This run uses the ASAP7 PDK with modified .lib files. The gates' delay, capacitance and power values were changed, so the results differ from those of the original ASAP7. The other PDK files (.lef, .gds, wire RC) are unchanged.

## src/rtl/conv_result_uart_fmt.sv

```systemverilog
// conv_result_uart_fmt: buffers 12-bit conv results in a FIFO and prints them
// as a 3-char right-aligned decimal matrix over a valid/ready UART byte port.
module conv_result_uart_fmt #(
  parameter int ACC_WIDTH = 12,
  parameter int DEPTH     = 128,
  parameter int AW        = 7
) (
  input  logic                 clk,
  input  logic                 rst_n,
  input  logic                 clear,
  input  logic                 in_valid,
  input  logic [ACC_WIDTH-1:0] in_elem,
  input  logic                 in_row_end,
  input  logic                 in_last,
  output logic [7:0]           tx_data,
  output logic                 tx_valid,
  input  logic                 tx_ready,
  output logic                 busy,
  output logic                 frame_done,
  output logic                 overflow,
  output logic                 range_err,
  output logic [AW:0]          fifo_count
);

  localparam int EW = ACC_WIDTH + 2;
  localparam logic [7:0] ASCII_SP   = 8'h20;
  localparam logic [7:0] ASCII_HASH = 8'h23;
  localparam logic [7:0] ASCII_ZERO = 8'h30;
  localparam logic [7:0] ASCII_CR   = 8'h0D;
  localparam logic [7:0] ASCII_LF   = 8'h0A;

  typedef enum logic [3:0] {
    IDLE, POP, CONV_H, CONV_T, SEND_D2, SEND_D1, SEND_D0, SEND_SEP, SEND_LF, FRAME
  } state_t;

  logic [EW-1:0]        mem [DEPTH];
  logic [AW-1:0]        wrPtr_q, rdPtr_q;
  logic [AW:0]          count_q;
  logic                 overflow_q;
  logic                 full, push, pop;
  logic [EW-1:0]        head;

  state_t               state_q, state_d;
  logic [ACC_WIDTH-1:0] v_q, v_d;
  logic [3:0]           h_q, h_d, t_q, t_d;
  logic                 bad_q, bad_d;
  logic                 rowEnd_q, rowEnd_d, last_q, last_d;
  logic                 rangeErr_q, rangeErr_d;
  logic [7:0]           txData_q, txData_d;
  logic                 txValid_q, txValid_d;
  logic                 frameDone_q, frameDone_d;

  // Full is judged on the pre-edge count, so a pop in the same cycle never
  // makes room for a write that arrives while full.
  assign full = (count_q == (AW+1)'(DEPTH));
  assign push = in_valid && !full && !clear;
  assign head = mem[rdPtr_q];

  // FIFO storage has no reset; only the pointers define what is valid.
  always_ff @(posedge clk) begin
    if (push) mem[wrPtr_q] <= {in_last, in_row_end, in_elem};
  end

  // FIFO pointers, occupancy and the sticky overflow flag.
  always_ff @(posedge clk or negedge rst_n) begin
    if (!rst_n) begin
      wrPtr_q    <= '0;
      rdPtr_q    <= '0;
      count_q    <= '0;
      overflow_q <= 1'b0;
    end else if (clear) begin
      wrPtr_q    <= '0;
      rdPtr_q    <= '0;
      count_q    <= '0;
      overflow_q <= 1'b0;
    end else begin
      if (push) wrPtr_q <= wrPtr_q + AW'(1);
      if (pop)  rdPtr_q <= rdPtr_q + AW'(1);
      count_q <= count_q + (AW+1)'(push) - (AW+1)'(pop);
      if (in_valid && full) overflow_q <= 1'b1;
    end
  end

  // Next-state logic: pop, repeated-subtraction BCD split, then byte sends.
  always_comb begin
    state_d    = state_q;
    v_d        = v_q;
    h_d        = h_q;
    t_d        = t_q;
    bad_d      = bad_q;
    rowEnd_d   = rowEnd_q;
    last_d     = last_q;
    rangeErr_d = rangeErr_q;
    pop        = 1'b0;
    case (state_q)
      IDLE: if (count_q != '0) state_d = POP;
      POP: begin
        pop      = 1'b1;
        v_d      = head[ACC_WIDTH-1:0];
        rowEnd_d = head[ACC_WIDTH];
        last_d   = head[ACC_WIDTH+1];
        h_d      = '0;
        t_d      = '0;
        if (head[ACC_WIDTH-1:0] > ACC_WIDTH'(999)) begin
          bad_d      = 1'b1;
          rangeErr_d = 1'b1;
          state_d    = SEND_D2;
        end else begin
          bad_d   = 1'b0;
          state_d = CONV_H;
        end
      end
      CONV_H: begin
        if (v_q >= ACC_WIDTH'(100)) begin
          v_d = v_q - ACC_WIDTH'(100);
          h_d = h_q + 4'd1;
        end else begin
          state_d = CONV_T;
        end
      end
      CONV_T: begin
        if (v_q >= ACC_WIDTH'(10)) begin
          v_d = v_q - ACC_WIDTH'(10);
          t_d = t_q + 4'd1;
        end else begin
          state_d = SEND_D2;
        end
      end
      SEND_D2:  if (tx_ready) state_d = SEND_D1;
      SEND_D1:  if (tx_ready) state_d = SEND_D0;
      SEND_D0:  if (tx_ready) state_d = SEND_SEP;
      SEND_SEP: if (tx_ready) state_d = rowEnd_q ? SEND_LF : IDLE;
      SEND_LF:  if (tx_ready) state_d = last_q ? FRAME : IDLE;
      FRAME:    state_d = IDLE;
      default:  state_d = IDLE;
    endcase
    if (clear) begin
      state_d    = IDLE;
      rangeErr_d = 1'b0;
      pop        = 1'b0;
    end
  end

  // Output bytes are decoded from the next state so tx_valid/tx_data are
  // plain flops with no combinational path from tx_ready.
  always_comb begin
    txValid_d   = 1'b1;
    txData_d    = 8'h00;
    frameDone_d = (state_d == FRAME);
    case (state_d)
      SEND_D2:  txData_d = bad_d ? ASCII_HASH :
                           (h_d == 4'd0) ? ASCII_SP : (ASCII_ZERO + {4'h0, h_d});
      SEND_D1:  txData_d = bad_d ? ASCII_HASH :
                           (h_d == 4'd0 && t_d == 4'd0) ? ASCII_SP : (ASCII_ZERO + {4'h0, t_d});
      SEND_D0:  txData_d = bad_d ? ASCII_HASH : (ASCII_ZERO + {4'h0, v_d[3:0]});
      SEND_SEP: txData_d = rowEnd_d ? ASCII_CR : ASCII_SP;
      SEND_LF:  txData_d = ASCII_LF;
      default:  txValid_d = 1'b0;
    endcase
  end

  // FSM, conversion datapath and registered outputs.
  always_ff @(posedge clk or negedge rst_n) begin
    if (!rst_n) begin
      state_q     <= IDLE;
      v_q         <= '0;
      h_q         <= '0;
      t_q         <= '0;
      bad_q       <= 1'b0;
      rowEnd_q    <= 1'b0;
      last_q      <= 1'b0;
      rangeErr_q  <= 1'b0;
      txData_q    <= '0;
      txValid_q   <= 1'b0;
      frameDone_q <= 1'b0;
    end else begin
      state_q     <= state_d;
      v_q         <= v_d;
      h_q         <= h_d;
      t_q         <= t_d;
      bad_q       <= bad_d;
      rowEnd_q    <= rowEnd_d;
      last_q      <= last_d;
      rangeErr_q  <= rangeErr_d;
      txData_q    <= txData_d;
      txValid_q   <= txValid_d;
      frameDone_q <= frameDone_d;
    end
  end

  assign tx_data    = txData_q;
  assign tx_valid   = txValid_q;
  assign frame_done = frameDone_q;
  assign overflow   = overflow_q;
  assign range_err  = rangeErr_q;
  assign fifo_count = count_q;
  assign busy       = (count_q != '0) || (state_q != IDLE);

endmodule

```

## config.mk

```make
export PLATFORM = asap7
export DESIGN_NAME = conv_result_uart_fmt
export DESIGN_NICKNAME = d
export VERILOG_FILES = /design/src/rtl/conv_result_uart_fmt.sv
export SDC_FILE = /design/constraint.sdc
export NUM_CORES = 2
export LEC_CHECK = 0
export BC_NLDM_LIB_FILES = /design/modified/asap7sc7p5t_AO_RVT_FF_nldm_211120.lib /design/modified/asap7sc7p5t_INVBUF_RVT_FF_nldm_220122.lib /design/modified/asap7sc7p5t_OA_RVT_FF_nldm_211120.lib /design/modified/asap7sc7p5t_SIMPLE_RVT_FF_nldm_211120.lib /design/modified/asap7sc7p5t_SEQ_RVT_FF_nldm_220123.lib
export BUFFER_PORTS_ARGS = -buffer_cell BUFx2_ASAP7_75t_R
export CAP_MARGIN = 0
export CORE_ASPECT_RATIO = 0.5
export CORE_UTILIZATION = 55
export CORNER = BC
export DETAILED_ROUTE_END_ITERATION = 7
export HOLD_SLACK_MARGIN = 10.0
export PLACE_DENSITY = 0.76
export SLEW_MARGIN = 20
export SYNTH_ARGS = -nofsm -noshare
export SYNTH_HDL_FRONTEND = slang
export SYNTH_SLANG_ARGS = --single-unit
```

## constraint.sdc

```tcl
# times in ps, capacitances in fF
create_clock -name clk -period 280 [get_ports clk]
set_input_delay 14 -clock clk [delete_from_list [all_inputs] [get_ports clk]]
set_output_delay 14 -clock clk [all_outputs]
set_load 1 [all_outputs]
```

## asap7_excerpts/config.mk

```make
# Excerpt of asap7/config.mk
# A value set with ?= is a default, which the design's own settings replace.
export DONT_USE_CELLS          = *x1p*_ASAP7* *xp*_ASAP7*
export DONT_USE_CELLS          += SDF* ICG*
export IO_PLACER_H             ?= M4
export IO_PLACER_V             ?= M5
export MIN_ROUTING_LAYER       ?= M2
export MIN_CLK_ROUTING_LAYER   ?= M4
export MAX_ROUTING_LAYER       ?= M7
```

## asap7_excerpts/tech.lef

```lef
# Excerpt of asap7/lef/asap7_tech_1x_201209.lef
LAYER M1
  TYPE ROUTING ;
  DIRECTION VERTICAL ;
  PITCH 0.036 ;
  WIDTH 0.018 ;
END M1
LAYER M2
  TYPE ROUTING ;
  DIRECTION HORIZONTAL ;
  WIDTH 0.018 ;
  PITCH 0.045 0.036 ;
END M2
LAYER M3
  TYPE ROUTING ;
  DIRECTION VERTICAL ;
  PITCH 0.036 ;
  WIDTH 0.018 ;
END M3
LAYER M4
  TYPE ROUTING ;
  DIRECTION HORIZONTAL ;
  PITCH 0.048 ;
  WIDTH 0.024 ;
END M4
LAYER M5
  TYPE ROUTING ;
  DIRECTION VERTICAL ;
  PITCH 0.048 ;
  WIDTH 0.024 ;
END M5
LAYER M6
  TYPE ROUTING ;
  DIRECTION HORIZONTAL ;
  PITCH 0.064 ;
  WIDTH 0.032 ;
END M6
LAYER M7
  TYPE ROUTING ;
  DIRECTION VERTICAL ;
  PITCH 0.064 ;
  WIDTH 0.032 ;
  TYPE ROUTING ;
  DIRECTION VERTICAL ;
END M7
# Excerpt of asap7/lef/asap7sc7p5t_28_R_1x_220121a.lef
SITE asap7sc7p5t
  CLASS CORE ;
  SIZE 0.054 BY 0.270 ;
END asap7sc7p5t
```

## asap7_excerpts/setRC.tcl

```tcl
# Excerpt of asap7/setRC.tcl
# Resistance in kohm and capacitance in fF, per um of wire. Final timing uses extracted values instead.
set_layer_rc -layer M2 -resistance 4.62311E-02 -capacitance 1.84542E-01
set_layer_rc -layer M3 -resistance 3.63251E-02 -capacitance 1.53955E-01
set_layer_rc -layer M4 -resistance 2.03083E-02 -capacitance 1.89434E-01
set_layer_rc -layer M5 -resistance 1.93005E-02 -capacitance 1.71593E-01
set_layer_rc -layer M6 -resistance 1.18619E-02 -capacitance 1.76146E-01
set_layer_rc -layer M7 -resistance 1.25311E-02 -capacitance 1.47030E-01
set_wire_rc -signal -resistance 3.23151E-02 -capacitance 1.73323E-01
set_wire_rc -clock -resistance 5.13971E-02 -capacitance 1.44549E-01
```

## asap7_excerpts/modified/cells.lib

```liberty
/* modified .lib (not the original values) */
/* Excerpt of the modified library that the flow read. Cells: for some kinds of gate, the type with
   the most total area after synthesis. It also covers part of the worst setup path after layout.
   Some of that path's arcs have their delay table, with only the index points near the path's slews
   and loads. Where several tables fit an arc's edges, the slowest sets its delay; tables that set
   no delay on this path are left out. Further tables are examples, with their first few index
   points only. Units and nominal conditions, the same in each file, are given once. Everything else
   is left out. */
/* /design/modified/asap7sc7p5t_AO_RVT_FF_nldm_211120.lib (modified) */
library (asap7sc7p5t_AO_RVT_FF_nldm_211120) {
  delay_model : table_lookup;
  capacitive_load_unit (1,ff);
  leakage_power_unit : "1pW";
  time_unit : "1ps";
  voltage_unit : "1V";
  input_threshold_pct_fall : 50;
  input_threshold_pct_rise : 50;
  nom_voltage : 0.77;
  output_threshold_pct_fall : 50;
  output_threshold_pct_rise : 50;
  slew_lower_threshold_pct_fall : 10;
  slew_lower_threshold_pct_rise : 10;
  slew_upper_threshold_pct_fall : 90;
  slew_upper_threshold_pct_rise : 90;
  lu_table_template (delay_template_7x7_x1) {
    variable_1 : input_net_transition;
    variable_2 : total_output_net_capacitance;
  }
  power_lut_template (power_template_7x7_x1) {
    variable_1 : input_transition_time;
    variable_2 : total_output_net_capacitance;
  }
  cell (AO21x1_ASAP7_75t_R) {
    area : 0.08748;
    leakage_power () {
      value : 57.4106;
    }
    pin (Y) {
      direction : output;
      function : "(A1 * A2) + (B)";
      max_capacitance : 46.08;
      internal_power () {
        related_pin : "B";
        when : "(!A1 * !A2)";
        rise_power (power_template_7x7_x1) {
          index_1 ("5, 10, 20");
          index_2 ("0.72, 1.44, 2.88");
          values ( \
            "0.0934222, 0.0978173, 0.101629", \
            "0.0889365, 0.092553, 0.096498", \
            "0.08631, 0.0895883, 0.0937545" \
          );
        }
      }
    }
    pin (A1) {
      direction : input;
      capacitance : 0.626208;
      rise_capacitance : 0.626208;
      fall_capacitance : 0.617713;
    }
    pin (A2) {
      direction : input;
      capacitance : 0.640515;
      rise_capacitance : 0.640515;
      fall_capacitance : 0.640341;
    }
    pin (B) {
      direction : input;
      capacitance : 0.640808;
      rise_capacitance : 0.633086;
      fall_capacitance : 0.640808;
    }
  }
  cell (AO221x1_ASAP7_75t_R) {
    area : 0.1458;
    pin (Y) {
      direction : output;
      function : "(A1 * A2) + (B1 * B2) + (C)";
      max_capacitance : 46.08;
      timing () {
        related_pin : "A1";
        timing_sense : positive_unate;
        timing_type : combinational;
        when : "(A2 * B1 * !B2 * !C)";
        cell_fall (delay_template_7x7_x1) {
          index_1 ("5, 10");
          index_2 ("0.72, 1.44");
          values ( \
            "19.0453, 21.4127", \
            "19.9217, 22.29" \
          );
        }
      }
    }
    pin (A1) {
      direction : input;
      capacitance : 0.529642;
      rise_capacitance : 0.522049;
      fall_capacitance : 0.529642;
    }
    pin (A2) {
      direction : input;
      capacitance : 0.495114;
      rise_capacitance : 0.492242;
      fall_capacitance : 0.495114;
    }
    pin (B1) {
      direction : input;
      capacitance : 0.576139;
      rise_capacitance : 0.576125;
      fall_capacitance : 0.576139;
    }
    pin (B2) {
      direction : input;
      capacitance : 0.542962;
      rise_capacitance : 0.542962;
      fall_capacitance : 0.537836;
    }
    pin (C) {
      direction : input;
      capacitance : 0.539756;
      rise_capacitance : 0.531955;
      fall_capacitance : 0.539756;
    }
  }
}
/* /design/modified/asap7sc7p5t_INVBUF_RVT_FF_nldm_220122.lib (modified) */
library (asap7sc7p5t_INVBUF_RVT_FF_nldm_211120) {
  lu_table_template (delay_template_7x7_x1) {
    variable_1 : input_net_transition;
    variable_2 : total_output_net_capacitance;
  }
  cell (BUFx10_ASAP7_75t_R) {
    area : 0.20412;
    pin (Y) {
      direction : output;
      function : "A";
      max_capacitance : 368.64;
      timing () {
        related_pin : "A";
        timing_sense : positive_unate;
        timing_type : combinational;
        cell_rise (delay_template_7x7_x1) {
          index_1 ("20, 40, 80");
          index_2 ("23.04, 46.08, 92.16");
          values ( \
            "23.1009, 29.2559, 41.0959", \
            "27.3489, 33.5743, 45.4291", \
            "33.008, 39.2463, 51.1005" \
          );
        }
      }
    }
    pin (A) {
      direction : input;
      capacitance : 1.08167;
      rise_capacitance : 1.08039;
      fall_capacitance : 1.08167;
    }
  }
  cell (BUFx2_ASAP7_75t_R) {
    area : 0.0729;
    leakage_power () {
      value : 71.3225;
    }
    pin (Y) {
      direction : output;
      function : "A";
      max_capacitance : 92.16;
    }
    pin (A) {
      direction : input;
      capacitance : 0.467404;
      rise_capacitance : 0.467404;
      fall_capacitance : 0.467132;
    }
  }
  cell (INVx1_ASAP7_75t_R) {
    area : 0.04374;
    leakage_power () {
      value : 28.0499;
    }
    pin (Y) {
      direction : output;
      function : "!A";
      max_capacitance : 46.08;
    }
    pin (A) {
      direction : input;
      capacitance : 0.55381;
      rise_capacitance : 0.553779;
      fall_capacitance : 0.55381;
    }
  }
  cell (INVx4_ASAP7_75t_R) {
    area : 0.08748;
    pin (Y) {
      direction : output;
      function : "!A";
      max_capacitance : 184.32;
      timing () {
        related_pin : "A";
        timing_sense : negative_unate;
        timing_type : combinational;
        cell_fall (delay_template_7x7_x1) {
          index_1 ("10, 20");
          index_2 ("2.88, 5.76, 11.52");
          values ( \
            "5.10591, 7.04756, 10.1614", \
            "6.41709, 8.94994, 12.8519" \
          );
        }
      }
    }
    pin (A) {
      direction : input;
      capacitance : 2.10057;
      rise_capacitance : 2.10057;
      fall_capacitance : 2.09758;
    }
  }
}
/* /design/modified/asap7sc7p5t_OA_RVT_FF_nldm_211120.lib (modified) */
library (asap7sc7p5t_OA_RVT_FF_nldm_211120) {
  lu_table_template (delay_template_7x7_x1) {
    variable_1 : input_net_transition;
    variable_2 : total_output_net_capacitance;
  }
  cell (OA211x2_ASAP7_75t_R) {
    area : 0.11664;
    leakage_power () {
      value : 78.0077;
    }
    pin (Y) {
      direction : output;
      function : "(A1 * B * C) + (A2 * B * C)";
      max_capacitance : 92.16;
    }
    pin (A1) {
      direction : input;
      capacitance : 0.487049;
      rise_capacitance : 0.482975;
      fall_capacitance : 0.487049;
    }
    pin (A2) {
      direction : input;
      capacitance : 0.513377;
      rise_capacitance : 0.51306;
      fall_capacitance : 0.513377;
    }
    pin (B) {
      direction : input;
      capacitance : 0.393315;
      rise_capacitance : 0.393315;
      fall_capacitance : 0.387262;
    }
    pin (C) {
      direction : input;
      capacitance : 0.402535;
      rise_capacitance : 0.402535;
      fall_capacitance : 0.395228;
    }
  }
  cell (OA31x2_ASAP7_75t_R) {
    area : 0.2187;
    pin (Y) {
      direction : output;
      function : "(A1 * B1) + (A2 * B1) + (A3 * B1)";
      max_capacitance : 92.16;
      timing () {
        related_pin : "A2";
        timing_sense : positive_unate;
        timing_type : combinational;
        cell_fall (delay_template_7x7_x1) {
          index_1 ("5, 10, 20");
          index_2 ("2.88, 5.76");
          values ( \
            "11.0831, 13.4628", \
            "11.7195, 14.1037", \
            "12.9404, 15.319" \
          );
        }
      }
    }
    pin (A1) {
      direction : input;
      capacitance : 0.879173;
      rise_capacitance : 0.862858;
      fall_capacitance : 0.879173;
    }
    pin (A2) {
      direction : input;
      capacitance : 0.883049;
      rise_capacitance : 0.868729;
      fall_capacitance : 0.883049;
    }
    pin (A3) {
      direction : input;
      capacitance : 1.04282;
      rise_capacitance : 1.04282;
      fall_capacitance : 1.04139;
    }
    pin (B1) {
      direction : input;
      capacitance : 0.500548;
      rise_capacitance : 0.500548;
      fall_capacitance : 0.493776;
    }
  }
}
/* /design/modified/asap7sc7p5t_SIMPLE_RVT_FF_nldm_211120.lib (modified) */
library (asap7sc7p5t_SIMPLE_RVT_FF_nldm_250407) {
  lu_table_template (delay_template_7x7) {
    variable_1 : input_net_transition;
    variable_2 : total_output_net_capacitance;
  }
  power_lut_template (power_template_7x7) {
    variable_1 : input_transition_time;
    variable_2 : total_output_net_capacitance;
  }
  cell (AND2x2_ASAP7_75t_R) {
    area : 0.08748;
    cell_leakage_power : 73.1116;
    leakage_power () {
      value : 73.1116;
    }
    pin (Y) {
      direction : output;
      function : "(A * B)";
      max_capacitance : 92.16;
    }
    pin (A) {
      direction : input;
      capacitance : 0.480698;
      rise_capacitance : 0.480698;
      fall_capacitance : 0.471101;
    }
    pin (B) {
      direction : input;
      capacitance : 0.490459;
      rise_capacitance : 0.489718;
      fall_capacitance : 0.490459;
    }
  }
  cell (AND2x4_ASAP7_75t_R) {
    area : 0.1458;
    pin (Y) {
      direction : output;
      function : "(A * B)";
      max_capacitance : 184.32;
      timing () {
        related_pin : "B";
        timing_sense : positive_unate;
        timing_type : combinational;
        cell_rise (delay_template_7x7) {
          index_1 ("40, 80, 160");
          index_2 ("2.88, 5.76, 11.52");
          values ( \
            "22.5074, 25.1763, 29.7861", \
            "27.0919, 29.7864, 34.411", \
            "32.5739, 35.49, 40.2023" \
          );
        }
      }
    }
    pin (A) {
      direction : input;
      capacitance : 0.959047;
      rise_capacitance : 0.959047;
      fall_capacitance : 0.939828;
    }
    pin (B) {
      direction : input;
      capacitance : 0.924205;
      rise_capacitance : 0.922564;
      fall_capacitance : 0.924205;
    }
  }
  cell (FAx1_ASAP7_75t_R) {
    area : 0.20412;
    cell_leakage_power : 125.07;
    leakage_power () {
      value : 125.07;
    }
    pin (CON) {
      direction : output;
      function : "(!A * !B) + (!A * !CI) + (!B * !CI)";
      max_capacitance : 46.08;
      timing () {
        related_pin : "A";
        timing_sense : negative_unate;
        timing_type : combinational;
        cell_rise (delay_template_7x7) {
          index_1 ("5, 10, 20");
          index_2 ("0.72, 1.44, 2.88");
          values ( \
            "11.6583, 14.7956, 21.0012", \
            "12.7823, 15.9302, 22.1543", \
            "14.8386, 17.9863, 24.226" \
          );
        }
      }
    }
    pin (SN) {
      direction : output;
      function : "(A * B * !CI) + (A * !B * CI) + (!A * B * CI) + (!A * !B * !CI)";
      max_capacitance : 46.08;
    }
    pin (A) {
      direction : input;
      capacitance : 1.81852;
      rise_capacitance : 1.81852;
      fall_capacitance : 1.81685;
    }
    pin (B) {
      direction : input;
      capacitance : 1.99536;
      rise_capacitance : 1.99245;
      fall_capacitance : 1.99536;
    }
    pin (CI) {
      direction : input;
      capacitance : 1.46965;
      rise_capacitance : 1.46765;
      fall_capacitance : 1.46965;
    }
  }
  cell (NAND2x1_ASAP7_75t_R) {
    area : 0.08748;
    cell_leakage_power : 64.2601;
    leakage_power () {
      value : 64.2601;
    }
    pin (Y) {
      direction : output;
      function : "(!A) + (!B)";
      max_capacitance : 46.08;
    }
    pin (A) {
      direction : input;
      capacitance : 1.0574;
      rise_capacitance : 1.0574;
      fall_capacitance : 1.0244;
    }
    pin (B) {
      direction : input;
      capacitance : 1.05894;
      rise_capacitance : 1.05736;
      fall_capacitance : 1.05894;
    }
  }
  cell (NAND2x2_ASAP7_75t_R) {
    area : 0.1458;
    pin (Y) {
      direction : output;
      function : "(!A) + (!B)";
      max_capacitance : 92.16;
      timing () {
        related_pin : "B";
        timing_sense : negative_unate;
        timing_type : combinational;
        cell_rise (delay_template_7x7) {
          index_1 ("5, 10, 20");
          index_2 ("2.88, 5.76, 11.52");
          values ( \
            "6.83842, 10.0708, 16.3359", \
            "8.13394, 11.3817, 17.6886", \
            "10.5015, 14.1086, 20.4363" \
          );
        }
      }
    }
    pin (A) {
      direction : input;
      capacitance : 2.05711;
      rise_capacitance : 2.05711;
      fall_capacitance : 1.99547;
    }
    pin (B) {
      direction : input;
      capacitance : 2.17732;
      rise_capacitance : 2.17359;
      fall_capacitance : 2.17732;
    }
  }
  cell (NOR2x1_ASAP7_75t_R) {
    area : 0.08748;
    cell_leakage_power : 39.9094;
    leakage_power () {
      value : 39.9094;
    }
    pin (Y) {
      direction : output;
      function : "(!A * !B)";
      max_capacitance : 46.08;
      timing () {
        related_pin : "A";
        timing_sense : negative_unate;
        timing_type : combinational;
        cell_rise (delay_template_7x7) {
          index_1 ("5, 10, 20");
          index_2 ("0.72, 1.44");
          values ( \
            "6.72714, 8.60009", \
            "7.93548, 9.86821", \
            "9.49221, 11.7966" \
          );
        }
      }
      internal_power () {
        related_pin : "B";
        rise_power (power_template_7x7) {
          index_1 ("5, 10, 20");
          index_2 ("0.72, 1.44");
          values ( \
            "0.407944, 0.417372", \
            "0.397462, 0.40528", \
            "0.39561, 0.399577" \
          );
        }
      }
    }
    pin (A) {
      direction : input;
      capacitance : 1.08944;
      rise_capacitance : 1.05275;
      fall_capacitance : 1.08944;
    }
    pin (B) {
      direction : input;
      capacitance : 1.10419;
      rise_capacitance : 1.10419;
      fall_capacitance : 1.10223;
    }
  }
  cell (OR3x1_ASAP7_75t_R) {
    area : 0.08748;
    cell_leakage_power : 39.3156;
    leakage_power () {
      value : 39.3156;
    }
    pin (Y) {
      direction : output;
      function : "(A) + (B) + (C)";
      max_capacitance : 46.08;
    }
    pin (A) {
      direction : input;
      capacitance : 0.437976;
      rise_capacitance : 0.437976;
      fall_capacitance : 0.437153;
    }
    pin (B) {
      direction : input;
      capacitance : 0.410835;
      rise_capacitance : 0.402978;
      fall_capacitance : 0.410835;
    }
    pin (C) {
      direction : input;
      capacitance : 0.433;
      rise_capacitance : 0.424219;
      fall_capacitance : 0.433;
    }
  }
  cell (OR4x1_ASAP7_75t_R) {
    area : 0.10206;
    pin (Y) {
      direction : output;
      function : "(A) + (B) + (C) + (D)";
      max_capacitance : 46.08;
      timing () {
        related_pin : "D";
        timing_sense : positive_unate;
        timing_type : combinational;
        cell_fall (delay_template_7x7) {
          index_1 ("5, 10, 20, 40");
          index_2 ("2.88, 5.76");
          values ( \
            "25.7884, 31.9688", \
            "26.403, 32.5829", \
            "27.5838, 33.7525", \
            "29.5382, 35.7595" \
          );
        }
      }
    }
    pin (A) {
      direction : input;
      capacitance : 0.440143;
      rise_capacitance : 0.440143;
      fall_capacitance : 0.439105;
    }
    pin (B) {
      direction : input;
      capacitance : 0.411142;
      rise_capacitance : 0.403436;
      fall_capacitance : 0.411142;
    }
    pin (C) {
      direction : input;
      capacitance : 0.410264;
      rise_capacitance : 0.401776;
      fall_capacitance : 0.410264;
    }
    pin (D) {
      direction : input;
      capacitance : 0.422397;
      rise_capacitance : 0.413169;
      fall_capacitance : 0.422397;
    }
  }
  cell (TIEHIx1_ASAP7_75t_R) {
    area : 0.04374;
    cell_leakage_power : 0.544853;
    leakage_power () {
      value : 0.544853;
    }
    pin (H) {
      direction : output;
      function : "1";
    }
  }
  cell (XNOR2x2_ASAP7_75t_R) {
    area : 0.16038;
    cell_leakage_power : 135.841;
    leakage_power () {
      value : 135.841;
    }
    pin (Y) {
      direction : output;
      function : "(A * B) + (!A * !B)";
      max_capacitance : 92.16;
      timing () {
        related_pin : "A";
        timing_sense : non_unate;
        timing_type : combinational;
        cell_rise (delay_template_7x7) {
          index_1 ("5, 10");
          index_2 ("1.44, 2.88, 5.76");
          values ( \
            "11.6118, 12.8815, 15.1612", \
            "12.2588, 13.5316, 15.8089" \
          );
        }
      }
    }
    pin (A) {
      direction : input;
      capacitance : 0.876614;
      rise_capacitance : 0.871422;
      fall_capacitance : 0.876614;
    }
    pin (B) {
      direction : input;
      capacitance : 0.821615;
      rise_capacitance : 0.821615;
      fall_capacitance : 0.743756;
    }
  }
}
/* /design/modified/asap7sc7p5t_SEQ_RVT_FF_nldm_220123.lib (modified) */
library (asap7sc7p5t_SEQ_RVT_FF_nldm_220123) {
  lu_table_template (delay_template_7x7) {
    variable_1 : input_net_transition;
    variable_2 : total_output_net_capacitance;
  }
  power_lut_template (passive_power_template_7x1) {
    variable_1 : input_transition_time;
  }
  cell (DFFASRHQNx1_ASAP7_75t_R) {
    area : 0.37908;
    pin (QN) {
      direction : output;
      function : "IQN";
      max_capacitance : 46.08;
      timing () {
        related_pin : "CLK";
        timing_sense : non_unate;
        timing_type : rising_edge;
        cell_rise (delay_template_7x7) {
          index_1 ("10, 20");
          index_2 ("1.44, 2.88");
          values ( \
            "32.3408, 36.8317", \
            "34.4261, 38.9166" \
          );
        }
      }
    }
    pin (CLK) {
      direction : input;
      capacitance : 0.442774;
      rise_capacitance : 0.442774;
      fall_capacitance : 0.442603;
    }
    pin (D) {
      direction : input;
      capacitance : 0.548618;
      rise_capacitance : 0.548618;
      fall_capacitance : 0.54605;
    }
    pin (RESETN) {
      direction : input;
      capacitance : 0.70656;
      rise_capacitance : 0.70656;
      fall_capacitance : 0.704267;
    }
    pin (SETN) {
      direction : input;
      capacitance : 1.02472;
      rise_capacitance : 1.02266;
      fall_capacitance : 1.02472;
    }
    ff (IQN,IQNN) {
      clear : "!SETN";
      clocked_on : "CLK";
      next_state : "!D";
      preset : "!RESETN";
    }
  }
  cell (DFFHQNx1_ASAP7_75t_R) {
    area : 0.2916;
    leakage_power () {
      value : 125.079;
    }
    pin (QN) {
      direction : output;
      function : "IQN";
      max_capacitance : 46.08;
    }
    pin (CLK) {
      direction : input;
      capacitance : 0.459369;
      rise_capacitance : 0.455355;
      fall_capacitance : 0.459369;
      internal_power () {
        when : "(!D * !QN)";
        fall_power (passive_power_template_7x1) {
          index_1 ("5, 10");
          values ( \
            "0.948919, 0.94126" \
          );
        }
      }
    }
    pin (D) {
      direction : input;
      capacitance : 0.546788;
      rise_capacitance : 0.546788;
      fall_capacitance : 0.544945;
    }
    ff (IQN,IQNN) {
      clocked_on : "CLK";
      next_state : "!D";
    }
  }
}
```

# results with the modified .lib
# Yosys cells after proc, flatten, opt, wreduce, memory -nomap -nowiden
# Memories as Yosys holds them, arrays and structs flattened.
# Cells that the tools add are included.
[classes]
mux = 45
eq_ne = 17
add_sub_neg = 11
n_lt_le_gt_ge = 3
n_reduce_logical = 21
[ops]
columns = ["cell", "n"]
rows = [
  ["$mux 7", 9],
  ["$mux 4", 13],
  ["$pmux 12 s3", 1],
  ["$pmux 4 s9", 1],
  ["$pmux 7 s5", 1],
  ["$eq 4x3->1 const B", 8],
  ["$mux 12", 2],
  ["$add 6x4->7 const A", 3],
  ["$pmux 4 s2", 2],
  ["$add 7x1->7 const B", 2],
  ["$mux 1", 13],
  ["$eq 4x4->1 const B", 3],
  ["$ge 12x4->1 const B", 1],
  ["$ge 12x7->1 const B", 1],
  ["$gt 12x10->1 const B", 1],
  ["$logic_not 4->1", 3],
  ["$sub 12x4->12 const B", 1],
  ["$sub 12x7->12 const B", 1],
  ["$reduce_bool 2->1", 5],
  ["$add 4x1->4 const B", 2],
  ["$add 8x1->8", 1],
  ["$eq 4x2->1 const B", 2],
  ["$eq 8x8->1 const B", 1],
  ["$mux 8", 1],
  ["14 further kinds", 19],
]
[word_totals]
input_bits = 19
mem_count = 1
out_inout_bits = 21
elab_cells = 114
regBits = 61
ram_bits = 1792
[mem_list]
columns = ["memory", "depth", "width", "read_ports", "rd_ports_with_merged_regs", "wr", "line_no", "text"]
rows = [
  ["mem", 128, 14, 1, 0, 1, "36", "logic [EW-1:0] mem [DEPTH];"],
]

# Longest topological paths before layout
[logic_depth]
depth_word = 8
depth_mapped = 17
ltp_nobuf = 13

# Worst setup path before layout
# Ideal clock, no wire load.
[synth_timing]
path_kind = "reg-to-reg"
from = "register rdPtr_q[0]"
to = "register txData_q[0] (netlist: tx_data[0])"
period_less_slack_ps = 291.4
t_arrival_ps = 280.0
path_stages_with_launch = 15
path_slack_ps = -11.4
path_buffers = 2
cell_sequence = "DFFASRHQNx1 > BUFx6f > BUFx3 > AND2x2 > AO21x1 > OA221x2 > AO32x1 > OAI22x1 > OR3x1 > AND4x1 > AND3x1 > AO21x2 > AND4x2 > AO221x1 > AO221x1"
[synth_via]
elab_chain_cells = 7
[synth_rtl]
columns = ["element", "line_no", "text"]
rows = [
  ["start: declaration", "37", "logic [AW-1:0] wrPtr_q, rdPtr_q;"],
  ["start signal: assignment", "78", "if (pop) rdPtr_q <= rdPtr_q + AW'(1);"],
  ["$mem_v2 128x14 (*)", "--", ""],
  ["$gt 12x10->1", "104", "if (head[ACC_WIDTH-1:0] > ACC_WIDTH'(999)) begin"],
  ["$mux 3", "104", ""],
  ["$pmux 4 s9", "95", "case (state_q)"],
  ["$mux 4", "137", "if (clear) begin"],
  ["$eq 4x4->1 / $eq 4x3->1 (equally long branches)", "150", "case (state_d)"],
  ["$pmux 7 s5 (*)", "150", ""],
  ["named net txData_d[0]", "49", "logic [7:0] txData_q, txData_d;"],
  ["end signal: assignment", "185", "txData_q <= txData_d;"],
  ["end: declaration", "49", ""],
]
# Mark *: on every way through the listed nets, which the timed path passes. The rest lies on a longest branch.
# A chain may end at the register's enable or synchronous reset.

# Final worst setup path
[layout_timing]
from = "register rdPtr_q[0]"
to = "register txData_q[0] (netlist: tx_data[0])"
[layout_via]
elab_chain_cells = 7
[layout_rtl]
columns = ["element", "line_no", "text"]
rows = [
  ["$mem_v2 128x14 (*)", "--", ""],
  ["$gt 12x10->1 (*)", "104", ""],
  ["$mux 3 (*)", "104", ""],
  ["$pmux 4 s9 (*)", "95", ""],
  ["$mux 4 (*)", "137", ""],
  ["named net state_d[2]", "43", "state_t state_q, state_d;"],
  ["$eq 4x4->1 / $eq 4x3->1 (equally long branches)", "150", ""],
  ["$pmux 7 s5 (*)", "150", ""],
  ["named net txData_d[0]", "49", ""],
]
# Marks and branches as above.

# Use of the excerpt's cells after synthesis
[synth_cell_usage]
columns = ["cell_type", "n", "area_um2"]
rows = [
  ["DFFHQNx1", 1792, 522.547],
  ["AO21x1", 1985, 173.648],
  ["NOR2x1", 1797, 157.202],
  ["OA211x2", 726, 84.681],
  ["NAND2x1", 776, 67.884],
  ["BUFx2", 887, 64.662],
  ["INVx1", 771, 33.724],
  ["AND2x2", 315, 27.556],
  ["OR3x1", 261, 22.832],
  ["DFFASRHQNx1", 59, 22.366],
  ["AO221x1", 27, 3.937],
  ["XNOR2x2", 19, 3.047],
  ["OR4x1", 29, 2.960],
  ["OA31x2", 4, 0.875],
  ["AND2x4", 3, 0.437],
  ["FAx1", 1, 0.204],
  ["NAND2x2", 1, 0.146],
  ["INVx4", 1, 0.087],
  ["TIEHIx1", 1, 0.044],
  ["other types (31)", 610, 68.030],
  ["total", 10065, 1256.869],
]

# Cell delays on the worst setup path of the routed design
# Loads are pin plus wire capacitance. Wire resistance can move a delay away from a plain table lookup.
[layout_launch]
path_kind = "reg-to-reg"
launch_clk_at_ps = 73.8
[layout_path_arcs]
columns = ["cell_type", "pins", "edge_in_out", "wire_delay_in_ps", "input_slew_ps", "fanout", "load_cap_fF", "arc_delay_ps", "out_arrival_ps"]
rows = [
  ["DFFASRHQNx1", "CLK->QN", "rise->rise", 0.0, 13.6, 2, 1.80, 34.2, 108.0],
  ["BUFx3", "A->Y", "rise->rise", 0.1, 16.1, 7, 12.98, 20.2, 128.3],
  ["BUFx10", "A->Y", "rise->rise", 7.5, 36.2, 55, 49.60, 22.3, 158.1],
  ["AND2x4", "B->Y", "rise->rise", 35.1, 112.2, 1, 1.00, 27.5, 220.6],
  ["AO21x1", "B->Y", "rise->rise", 0.1, 8.8, 1, 1.15, 11.8, 232.6],
  ["OAI22x1", "B1->Y", "rise->fall", 0.1, 10.0, 1, 1.68, 5.9, 238.6],
  ["AO221x1", "C->Y", "fall->fall", 0.3, 8.0, 1, 1.75, 23.2, 262.1],
  ["OA211x2", "A2->Y", "fall->fall", 0.5, 13.5, 1, 2.46, 15.0, 277.6],
  ["OA31x2", "A2->Y", "fall->fall", 0.5, 8.2, 2, 3.65, 11.7, 289.8],
  ["OR4x1", "D->Y", "fall->fall", 1.0, 10.2, 2, 4.26, 28.4, 319.3],
  ["AO21x1", "A2->Y", "fall->fall", 2.1, 24.2, 1, 0.75, 17.1, 338.5],
  ["AO21x2", "B->Y", "fall->fall", 0.1, 7.2, 2, 1.96, 18.1, 356.7],
  ["BUFx6f", "A->Y", "fall->fall", 0.2, 8.9, 4, 4.74, 12.5, 369.4],
  ["NAND2x2", "B->Y", "fall->rise", 0.3, 7.0, 2, 3.36, 7.8, 377.5],
  ["INVx4", "A->Y", "rise->fall", 0.2, 19.7, 5, 3.49, 6.7, 384.4],
  ["AO221x1", "A1->Y", "fall->fall", 0.4, 8.7, 1, 0.92, 20.3, 405.2],
  ["AO221x1", "C->Y", "fall->fall", 0.1, 9.1, 1, 1.03, 21.3, 426.6],
]
[layout_path_end]
t_arrival_ps = 426.7
t_required_ps = 344.4
path_slack_ps = -82.3

# results with the modified .lib
==> flow_summary.ini <==
[status]
violations = setup timing
outcome = finished with violations

[layout]
register_area_um2 = 544.9
layout.cells.non_filler = 10730
final_area_um2 = 1362
multi_input_area_um2 = 605.2
fin_nets = 10300
antenna_cells = 0
n_fill_cell = 10870
drive_gt1_share_pct = 23.81
syn_to_final_growth_pct = 8.399
fin_util_pct = 60.24

[global_route]
grt_max_degree = 60
grt_pass1_wl_um = 45930
grt_pass1_vias = 76300
grt_overflow = 0
track_usage_pct = 14.87

[setup_path]
required_ps = 344
end_kind = register
crit_fanout = 55
cp-startpoint = rdPtr_q[0]$_DFFE_PN0P_
crit_path_frequent_cell = AO221x1
r2r_setup_slack_ps = -82
arrival_ps = 427
slowest_stage = DFFASRHQNx1
path_class = reg -> reg
rr_startpoint = rdPtr_q[0]$_DFFE_PN0P_
path_delay_family = compound AO/OA/AOI/OAI gates
path_buf_inv = 4
crit_path_start_kind = register
path_cells = BUFx3 -> BUFx10 -> AND2x4 -> AO21x1 -> OAI22x1 -> AO221x1 -> OA211x2 -> OA31x2 -> OR4x1 -> AO21x1 -> AO21x2 -> BUFx6f -> NAND2x2 -> INVx4 -> AO221x1 -> AO221x1
crit_path_max_incr_delay_ps = 34

[clocking]
clock_path_buffers = 3
cts_tree = done
cts_sinks = 1851
clkSlewWorstSetupHoldPaths_ps = 20
insertion_delay_ps = 76
cts_root_buf = BUFx16f
cts_max_level = 3
cts_buffers = 93

[min_path]
hp-start = in_elem[6]
min_path_type = in -> reg

[floorplan]
dieArea_um2 = 2492
start_util_pct = 55.57
fp-row-count = 124
dieWidth_um = 69.60
die_h_um = 35.80
io_pins = 40
core_area_um2 = 2262

[timing]
slew_headroom_pct = 31.59
finalSetupTns_ps = -880.5
worstMarginPinSlew_ps = 218.9
finalHoldViolCount = 0
slew_violations = 0
fin_crit_sh_pct = 129.4
hold_slack_ps = 20.19
rsz0062_at_grt = true
clock.fmax_mhz = 2760
finalSetupViolations = 19
layout_setup_ws_ps = -82.31
final.min_clock_period_ps = 362.3
finClkSkew_ps = 13.00

[synthesis]
ys_warn_count = 1
synth_top_area_share_pct = 41.58
synth_area_um2 = 1257
synth.top_cells.by_area = DFFHQNx1 (42%), AO21x1 (14%), NOR2x1 (13%), OA211x2 (6.7%), NAND2x1 (5.4%)
synthArstFlopShare_pct = 3.187
yosysTopAreaCell = DFFHQNx1
ys_types = 50
synth-seq-cells = 1851
ys_seq_area_share_pct = 43.35
synthXorXnorAreaFrac_pct = 0.2680
synth_comb_area_leader = simple AND/OR/NAND/NOR gates
synth-simple-area-share_pct = 24.18
syn-mean-instance-area_um2 = 0.1249
yosys.cell_count.top_type = AO21x1
synthAdderAreaFrac_pct = 0.01624
synth_common_cells = AO21x1 (1985), NOR2x1 (1797), DFFHQNx1 (1792)
synthFlopType = DFFHQNx1
synth-compound-area-share_pct = 23.60
netlist_instances = 10070

[placement]
hpwl_um = 22340
dpl_cell_area_um2 = 1297
place_ws_ps = -68.45
io_buffers = 37
dp_cells = 10440
gp_congestion = 0.6329

[power_and_ir_drop]
power_mw = 29.29
p_leak_nw = 794.0
p_per_area_nw_per_um2 = 21500
irDropWorstVdd_v = 0.009508

[flow_run]
maxCapViolCount = 0

[drt]
drc = 0
viasPerCell = 8.361
drtPass1Iterations = 5
drtIter0Drc = 2434
routed-via-count = 89670
wl_per_cell_um = 2.983
antenna_left = 0
drt_wl_total_um = 32000
==> where the power goes <==
part	switching [mW]	internal, mW	leakage (nW)
combinational	3.77	3.60	562
sequential	0.258	13.5	191
clock	3.26	4.90	41.5
total	7.28	22.0	794
==> cell families after synthesis <==
logic type	after synthesis
DFF	1851
other	2
adders and majority gates	1
xor gates and xnor gates	21
AOI/OAI and AO/OA	3005
and+or+nand+nor	3441
buffers and inverters	1744
==> flip-flops by register name, summed over array words and instances, names as in the netlist, 4 cells and up <==
signal	flops
mem	1792
v_q	12
fifo_count	8
rdPtr_q	7
wrPtr_q	7
tx_data	6
h_q	4
state_q	4
t_q	4
==> timing repair <==
action,CTS,global route
gates resized for setup,62,46
setup buffers,21,10
cloned,3,3
pin swaps,12,19
hold endpoints to repair,635,0
setup endpoints to repair,20,119
hold buffers,85,0
==> per-layer routing <==
| layer | wire length (um) | part of all wire, % | global-route usage (%) |
|---|---|---|---|
| M2 | 11290 | 35 | 36.90 |
| M3 | 14230 | 44 | 28.15 |
| M4 | 5869 | 18 | 5.946 |
| M5 | 584 | 1.8 | 1.869 |
| M6 | 18 | 0.056 | 0 |
| M7 | 2 | 0.0063 | 0 |
==> cell type report <==
| class | count | area share [%] |
|---|---|---|
| Clock inverter | 42 | 0.3328 |
| Inverter | 775 | 2.509 |
| Sequential cell | 1851 | 40.00 |
| Clock buffer | 128 | 3.438 |
| Tie cell | 61 | 0.1958 |
| Multi-Input combinational cell | 6468 | 44.42 |
| Timing Repair inverter | 2 | 0.01926 |
| Tap cell | 374 | 0.8005 |
| Timing Repair Buffer | 1024 | 8.286 |
==> final timing paths <==
path / endpoint / cells past startpoint
worst max-delay path: tx_data[0]$_DFF_PN0_ / 16
min in group asynchronous: rowEnd_q$_DFF_PN0_ / 6
worst min register to register: h_q[3]$_DFF_PN0_ / 1
worst max register to register: tx_data[0]$_DFF_PN0_ / 16
worst min-delay path: mem[79][6]$_DFFE_PP_ / 5
max in group asynchronous: wrPtr_q[3]$_DFFE_PN0P_ / 6
==> placed cells by master, fill, tap and decap left out, types with 17 or more instances in the layout <==
cell type	count
AND2x2	309
AND3x1	127
AO21x1	1981
AO221x1	27
AO33x2	20
BUFx12f	17
BUFx2	133
BUFx24	100
BUFx3	499
BUFx4f	33
BUFx6f	364
DFFASRHQNx1	59
DFFHQNx1	1792
INVx1	771
INVx3	31
NAND2x1	773
NOR2x1	1794
OA211x2	726
OA21x2	85
OAI21x1	42
OAI22x1	57
OR2x2	43
OR3x1	259
OR4x1	29
OR5x1	68
TIEHIx1	59
XNOR2x2	19
==> tightest hold or removal path: stages <==
cell,delay [ps]
BUFx2,9
BUFx2,10
BUFx2,18
BUFx3,26
AO21x1,18
No activity file was read; power rests on OpenSTA's default activity.
